## config.mk

```make
export PLATFORM = ihp-sg13g2
export DESIGN_NAME = hamming_secded_enc_pipe
export DESIGN_NICKNAME = d
export VERILOG_FILES = /design/src/rtl/hamming_pkg.sv /design/src/rtl/hamming_parity_calc.sv /design/src/rtl/hamming_secded_enc_pipe.sv
export SDC_FILE = /design/constraint.sdc
export NUM_CORES = 1
export LEC_CHECK = 0
export ABC_AREA = 0
export BUFFER_PORTS_ARGS = -buffer_cell sg13g2_buf_2
export CORE_ASPECT_RATIO = 0.5
export CORE_MARGIN = 20
export CORE_UTILIZATION = 39
export CTS_CLUSTER_SIZE = 7
export DETAILED_ROUTE_END_ITERATION = 8
export SYNTH_ARGS = -nofsm -noshare
export SYNTH_HDL_FRONTEND = slang
export SYNTH_SLANG_ARGS = --single-unit
```

## constraint.sdc

```tcl
create_clock -name clk -period 1.3 [get_ports clk]
set_input_delay 0.065 -clock clk [delete_from_list [all_inputs] [get_ports clk]]
set_output_delay 0.065 -clock clk [all_outputs]
set_load 0.05 [all_outputs]
```

## src/rtl/hamming_pkg.sv

```systemverilog
// Shared Hamming code geometry helpers used by the encoder pipeline and the matching decoder.
package hamming_pkg;

  localparam int MAX_DATA_W = 57;

  // Smallest P with 2^P >= data_w + P + 1.
  function automatic int calc_p(input int data_w);
    int p;
    p = 0;
    for (int k = 7; k >= 1; k--) begin
      if ((1 << k) >= data_w + k + 1) p = k;
    end
    return p;
  endfunction

  function automatic bit is_pow2(input int pos);
    return (pos > 0) && ((pos & (pos - 1)) == 0);
  endfunction

  // Hamming position of data bit j: the (j+1)-th non-power-of-2 position.
  function automatic int data_pos(input int j);
    int cnt;
    int res;
    cnt = 0;
    res = 0;
    for (int pos = 3; pos < 128; pos++) begin
      if (!is_pow2(pos)) begin
        if (cnt == j && res == 0) res = pos;
        cnt++;
      end
    end
    return res;
  endfunction

  function automatic int code_w(input int data_w, input int secded);
    return data_w + calc_p(data_w) + secded;
  endfunction

endpackage

```

## src/rtl/hamming_parity_calc.sv

```systemverilog
// Combinational Hamming parity generator: data word in, P even-parity check bits out.
module hamming_parity_calc
  import hamming_pkg::*;
#(
  parameter int  DATA_W = 4,
  localparam int P      = calc_p(DATA_W)
) (
  input  logic [DATA_W-1:0] data,
  output logic [P-1:0]      parity
);

  // Data bits whose Hamming position has bit i set feed check bit i.
  function automatic logic [DATA_W-1:0] cover_mask(input int i);
    logic [DATA_W-1:0] m;
    m = '0;
    for (int j = 0; j < DATA_W; j++) begin
      if (((data_pos(j) >> i) & 1) != 0) m[j] = 1'b1;
    end
    return m;
  endfunction

  genvar gi;
  generate
    for (gi = 0; gi < P; gi = gi + 1) begin : g_par
      localparam logic [DATA_W-1:0] COVER = cover_mask(gi);
      assign parity[gi] = ^(data & COVER);
    end
  endgenerate

endmodule

```

## src/rtl/hamming_secded_enc_pipe.sv

```systemverilog
// Two-stage valid/ready Hamming (SEC or SECDED) encoder with per-beat error injection
// and an emitted-word counter.
module hamming_secded_enc_pipe
  import hamming_pkg::*;
#(
  parameter int  DATA_W = 4,
  parameter int  SECDED = 1,
  parameter int  CNT_W  = 16,
  localparam int P      = calc_p(DATA_W),
  localparam int HAM_W  = DATA_W + P,
  localparam int CODE_W = code_w(DATA_W, SECDED)
) (
  input  logic              clk,
  input  logic              rst,
  input  logic              in_valid,
  output logic              in_ready,
  input  logic [DATA_W-1:0] in_data,
  input  logic [CODE_W-1:0] in_inj_mask,
  input  logic              inj_en,
  output logic              out_valid,
  input  logic              out_ready,
  output logic [CODE_W-1:0] out_code,
  output logic              out_injected,
  output logic [CNT_W-1:0]  word_count,
  input  logic              clr_count
);

  logic              s1_valid;
  logic [DATA_W-1:0] s1_data;
  logic [P-1:0]      s1_parity;
  logic [CODE_W-1:0] s1_mask;
  logic [P-1:0]      parity_next;
  logic [HAM_W-1:0]  ham;
  logic [CODE_W-1:0] clean_code;
  logic              s2_free;
  logic              s1_move;
  logic              in_fire;

  // A stage may load when empty or when its occupant leaves this cycle.
  assign s2_free  = !out_valid || out_ready;
  assign s1_move  = s1_valid && s2_free;
  assign in_ready = !s1_valid || s1_move;
  assign in_fire  = in_valid && in_ready;

  hamming_parity_calc #(
    .DATA_W(DATA_W)
  ) u_parity (
    .data  (in_data),
    .parity(parity_next)
  );

  always_ff @(posedge clk or posedge rst) begin
    if (rst) begin
      s1_valid  <= 1'b0;
      s1_data   <= '0;
      s1_parity <= '0;
      s1_mask   <= '0;
    end else if (in_fire) begin
      s1_valid  <= 1'b1;
      s1_data   <= in_data;
      s1_parity <= parity_next;
      s1_mask   <= inj_en ? in_inj_mask : '0;
    end else if (s1_move) begin
      s1_valid  <= 1'b0;
    end
  end

  // Position k lands on ham[k-1]; data index = k - 1 - (number of powers of 2 below k+1).
  genvar gi;
  generate
    for (gi = 1; gi <= HAM_W; gi = gi + 1) begin : g_pos
      if (is_pow2(gi)) begin : g_chk
        assign ham[gi-1] = s1_parity[$clog2(gi)];
      end else begin : g_dat
        assign ham[gi-1] = s1_data[gi - 1 - $clog2(gi + 1)];
      end
    end

    if (SECDED != 0) begin : g_secded
      assign clean_code = {^ham, ham};
    end else begin : g_sec
      assign clean_code = ham;
    end
  endgenerate

  always_ff @(posedge clk or posedge rst) begin
    if (rst) begin
      out_valid    <= 1'b0;
      out_code     <= '0;
      out_injected <= 1'b0;
    end else if (s2_free) begin
      out_valid <= s1_valid;
      if (s1_valid) begin
        out_code     <= clean_code ^ s1_mask;
        out_injected <= |s1_mask;
      end
    end
  end

  always_ff @(posedge clk or posedge rst) begin
    if (rst) begin
      word_count <= '0;
    end else if (clr_count) begin
      word_count <= '0;
    end else if (out_valid && out_ready) begin
      word_count <= word_count + CNT_W'(1);
    end
  end

endmodule

```

==> Word-level counts from Yosys, hierarchy flattened <==
Index checks and enable logic that the tools add are counted.
{ "totals": {"ff_bits": 42, "latch_bits": 0, "mem_bits_rw": 0, "mem_bits_ro": 0, "in_bits": 18, "output_inout_bits": 27, "elab_cells": 30, "memories": 0} }
{ "classes": {"add_sub_neg": 1, "mul": 0, "div_mod_pow": 0, "n_lt_le_gt_ge": 0, "n_eq_ne": 0, "shifts": 0, "muxes": 5, "bitwise": 1, "n_reduce_logical": 15} }
{ "op_table": {"columns": ["cell", "count"], "rows": [
  ["$mux W16", 2],
  ["$add A16 B1 Y16 const B", 1],
  ["$reduce_xor A4 Y1", 3],
  ["$mux W8", 1],
  ["$reduce_or A8 Y1", 1],
  ["$xor A8 B8 Y8", 1],
  ["$reduce_xor A7 Y1", 1],
  ["$reduce_bool A2 Y1", 2],
  ["$logic_and A1 B1 Y1", 3],
  ["$logic_not A1 Y1", 2],
  ["$logic_or A1 B1 Y1", 2],
  ["$mux W1", 2],
  ["$reduce_and A2 Y1", 1]
]} }

==> Longest topological paths before layout <==
{ "depth": {"depth_word": 6, "mapped_depth": 6, "mapped_depth_nobuf": 4} }

==> Cells and area by module <==
Synthesis repeated with hierarchy kept, for this count alone.
{ "hier_totals": {"hier_cells": 193, "hier_area_um2": 3641.5} }
{ "modules_own_cells": {"columns": ["module", "instances", "cells_per_inst", "area_per_inst_um2", "seq_area_each_um2"], "rows": [
  ["hamming_secded_enc_pipe", 1, 188, 3568.9, 2057.5],
  ["hamming_parity_calc", 1, 5, 72.6, 0.0]
]} }

==> Least setup slack after synthesis <==
No wires, ideal clock.
{ "synth_timing": {"path_kind": "register to register", "from": "reg out_valid", "to": "reg s1_parity[0]", "setup_time_ps": 128, "t_arrival_ps": 1414, "required_time_ps": 1172, "setup_slack_ps": -242, "path_stages_with_launch": 6, "path_buffers": 1, "period_less_slack_ps": 1542, "path_cell_list": "dfrbpq_1 nand3b_1 nand2_1 buf_2 nand2_1 o21ai_1"} }
{ "synth_between": {"elab_chain_cells": 5} }
{ "synth_rtl": {"columns": ["element", "line_no", "text"], "rows": [
  ["from (decl)", "hamming_secded_enc_pipe.sv:20", "output logic out_valid,"],
  ["from (signal assigned)", "hamming_secded_enc_pipe.sv:92", "out_valid <= s1_valid;"],
  ["$logic_not A1 Y1", "hamming_secded_enc_pipe.sv:40", "assign s2_free = !out_valid || out_ready;"],
  ["$logic_or A1 B1 Y1", "hamming_secded_enc_pipe.sv:40", null],
  ["$logic_and A1 B1 Y1", "hamming_secded_enc_pipe.sv:41", "assign s1_move = s1_valid && s2_free;"],
  ["$logic_or A1 B1 Y1", "hamming_secded_enc_pipe.sv:42", "assign in_ready = !s1_valid || s1_move;"],
  ["named net in_ready", "hamming_secded_enc_pipe.sv:16", "output logic in_ready,"],
  ["$logic_and A1 B1 Y1", "hamming_secded_enc_pipe.sv:43", "assign in_fire = in_valid && in_ready;"],
  ["to (signal assigned)", "hamming_secded_enc_pipe.sv:61", "s1_parity <= parity_next;"],
  ["to (decl)", "hamming_secded_enc_pipe.sv:30", "logic [P-1:0] s1_parity;"]
]} }
The timed path passes the listed nets, and every way through them passes these cells.
A chain may end at the register's enable or synchronous reset.

==> Worst setup path in the final report <==
{ "layout_timing": {"from": "reg word_count[2]", "to": "reg word_count[12]"} }
{ "layout_between": {"elab_chain_cells": 3} }
{ "layout_rtl": {"columns": ["element", "line_no", "text"], "rows": [
  ["from (decl)", "hamming_secded_enc_pipe.sv:24", "output logic [CNT_W-1:0] word_count,"],
  ["from (signal assigned)", "hamming_secded_enc_pipe.sv:106", "word_count <= word_count + CNT_W'(1);"],
  ["$add A16 B1 Y16", "hamming_secded_enc_pipe.sv:106", null],
  ["$mux W16", "hamming_secded_enc_pipe.sv:105", "end else if (out_valid && out_ready) begin"],
  ["$mux W16", "hamming_secded_enc_pipe.sv:103", "end else if (clr_count) begin"]
]} }
No other way between the ends. The select of a mux whose other input is x is not followed.

==> metrics.cfg <==
[detailed_routing]
wl_um = 6100
wl_per_cell_um = 22.8
via_count = 1464
dr.pass1.iters = 4
drc = 0
vias_per_cell = 5.48
drt_iter0_drc = 86
drtAntennaViolNets = 0

[sta]
drv_fanout = 0
tns_ns = 0
setup_viol = 0
max_slew_margin_pct = 90.7
max_freq_ghz = 0.893
tightest_slew_ns = 0.232
post-route-min-period_ns = 1.12
finalWorstSetupSlack_ns = 0.180
rsz0062_at_grt = no
finClkSkew_ns = 0.00552
hold_violations = 0
slew_viol_final = 0
fin_crit_sh_pct = 86.1

[placed_design]
portBuffers = 44
hpwl_um = 4900
gp_congestion = 0.489
pre_cts_ws_ns = 0.203
placed_cell_area_sq_um = 4090

[critical_path]
crit_slowest_cell = or3_1
critPathBufInv = 0
r2r_slack_ns = 0.18
worstPathArrival_ns = 1.23
startpoint_type = flip-flop
r2r_start = word_count[2]$_DFFE_PP0P_
critPathCapture = word_count[12]$_DFFE_PP0P_
reg2reg_to = word_count[12]$_DFFE_PP0P_
path_delay_family = simple AND/OR/NAND/NOR gates
required_ns = 1.41
cp.depth = 4
cp_cell_sequence = nand4_1 -> or3_1 -> nor3_2 -> mux2_1
cp-startpoint = word_count[2]$_DFFE_PP0P_
worstPathMaxFanout = 6
r2r_cells = 4
critPathKind = flip-flop to flip-flop
slowest_delay_ns = 0.28
end_kind = flip-flop

[cts]
cts_tree = done
clk_pin_slew_worst_paths_ns = 0.05
clockRootBuffer = buf_4
cts_max_level = 3
cts_setup_buffers = 0
cts.sinks = 42
clkLatencyLatePin_ns = 0.23
ctsResizeCount = 0
cts_buffers = 9
clk_path_buf_depth = 2

[pwr]
pwr_density_cell_nw_per_um2 = 710
vdd_ir_drop_max_mv = 6.49
power_leakage_nw = 298
total_power_mw = 3.07

[synth]
yosys.area.top_type = dfrbpq_1
syn_inst = 194
mappedNetlistArea_sq_um = 3620
synth_cell_types = 22
synth_nets = 212
synth-seq-cells = 42
synth_seq_area_share_pct = 56.9
yosys-top-cells-area = dfrbpq_1 (57%), xnor2_1 (9.6%), nand2_1 (7.2%)
avgSynthCellArea_sq_um = 18.6
synth_top_area_share_pct = 56.9
ys_warn_count = 1

[global_route]
grt_max_degree = 9
overflow = 0
grt_use_total_pct = 4.54
grt_pass1_vias = 1548
grt_pass1_wl_um = 9920
antenna_found_initial = 0

[layout]
drive_gt1_share_pct = 22.8
final_nets = 280
n_antenna_cell = 0
utilization_pct = 49.6
stdcell_area_sq_um = 4330
fillers = 503
areaGrowthSynthToFinish_pct = 19.6

[outcome]
status = finished, final reports clean

[floorplanning]
die-area_sq_um = 19000
ios = 45
rows = 17
start_util_pct = 41.4
die_w_um = 176
well_tap_count = 0
die_y_um = 108
fp.coreArea_sq_um = 8730

[job]
cap_viol_max_count = 0

[min_path]
holdCritPathClass = input port to flip-flop

## cell type report
cell class              count  area [sq um]  area share [%]
multi-input cells         140          1470            33.9
clock buffers              10           138            3.19
flip-flops and latches     42          2060            47.6
clock inverters             6          32.7           0.755
repair buffers             64           601            13.9
inverters                   5          27.2           0.629
## metal layers
layer	global-route usage (%)	vias to the layer above	wire length, um
Metal3	6.80	6	2560
Metal1	-	821	-
Metal5	0	-	0
Metal4	0	0	26
Metal2	12.0	637	3510
## worst reg2reg max path, stage delays in order, from the launching register on
cell	delay (ns)
dfrbpq_1	0.24
nand4_1	0.17
or3_1	0.28
nor3_2	0.14
mux2_1	0.17
## synthesized netlist by cell type (all sizes together)
cell type and instances:
nor2 18, a21oi 2, nor2b 2, a21o 1, nand2 36, nor3 3
o21ai 20, nand3 4, or3 3, xnor2 24, xor2 7, nand3b 1
mux2 7, nand4 2, nor4 6, dfrbpq 42, and4 1, buf 7
nand2b 3, inv 5
## how the worst min path moves through the flow
stage | start | endpoint | slack [ns] | cells past startpoint
5_1_grt | in_inj_mask[5] | s1_mask[5]$_DFFE_PP0P_ | 0.0002 | 3
2_1_floorplan | in_valid | s1_valid$_DFFE_PP0P_ | 0.16 | 1
3_3_place_gp | in_valid | s1_valid$_DFFE_PP0P_ | 0.24 | 2
4_1_cts | in_valid | s1_valid$_DFFE_PP0P_ | 0.0007 | 2
3_5_place_dp | in_valid | s1_valid$_DFFE_PP0P_ | 0.24 | 2
6_report | in_inj_mask[4] | s1_mask[4]$_DFFE_PP0P_ | 0.01 | 3
## flip-flops by register name (all words and copies together), names as in the netlist
name and cells:
s1_data 4, s1_valid 1, out_code 8, out_injected 1, word_count 16, s1_parity 3
s1_mask 8, out_valid 1
## power by group
group	internal (mW)	total, mW	switching (mW)
Clock	0.276	0.564	0.288
Sequential	1.94	2.01	0.0716
Combinational	0.192	0.501	0.309
## metrics by stage
stage | std cells | hold WS (ns)
after floorplan | 194 | 0.162
after global placement | 247 | 0.237
after detailed placement | 247 | 0.242
after CTS | 264 | 0.000704
after global routing | 267 | 0.000239
final | 267 | 0.0148
## what timing repair did
action	4_1_cts	5_1_grt
endpoints found under the hold margin	1	4
hold buffers	1	3
setup endpoints to repair	0	0
## kinds of logic after synthesis
kind of cell | count (synthesis) | share of synthesized area, %
and+or+nand+nor | 79 | 18.7
DFF | 42 | 56.9
xor gates and xnor gates | 31 | 12.4
AOI/OAI and AO/OA | 23 | 5.87
buffers and inverters | 12 | 2.66
muxes | 7 | 3.51
## placed cells by master (no fill, tap or decap), drive strengths merged
cell type and n:
a21o 1, a21oi 2, and4 1, buf 70, dfrbpq 42, dlygate4sd3 4
inv 11, mux2 7, nand2 36, nand2b 3, nand3 4, nand3b 1
nand4 2, nor2 18, nor2b 2, nor3 3, nor4 6, o21ai 20
or3 3, xnor2 24, xor2 7
Power figures use the tool's default switching activity.
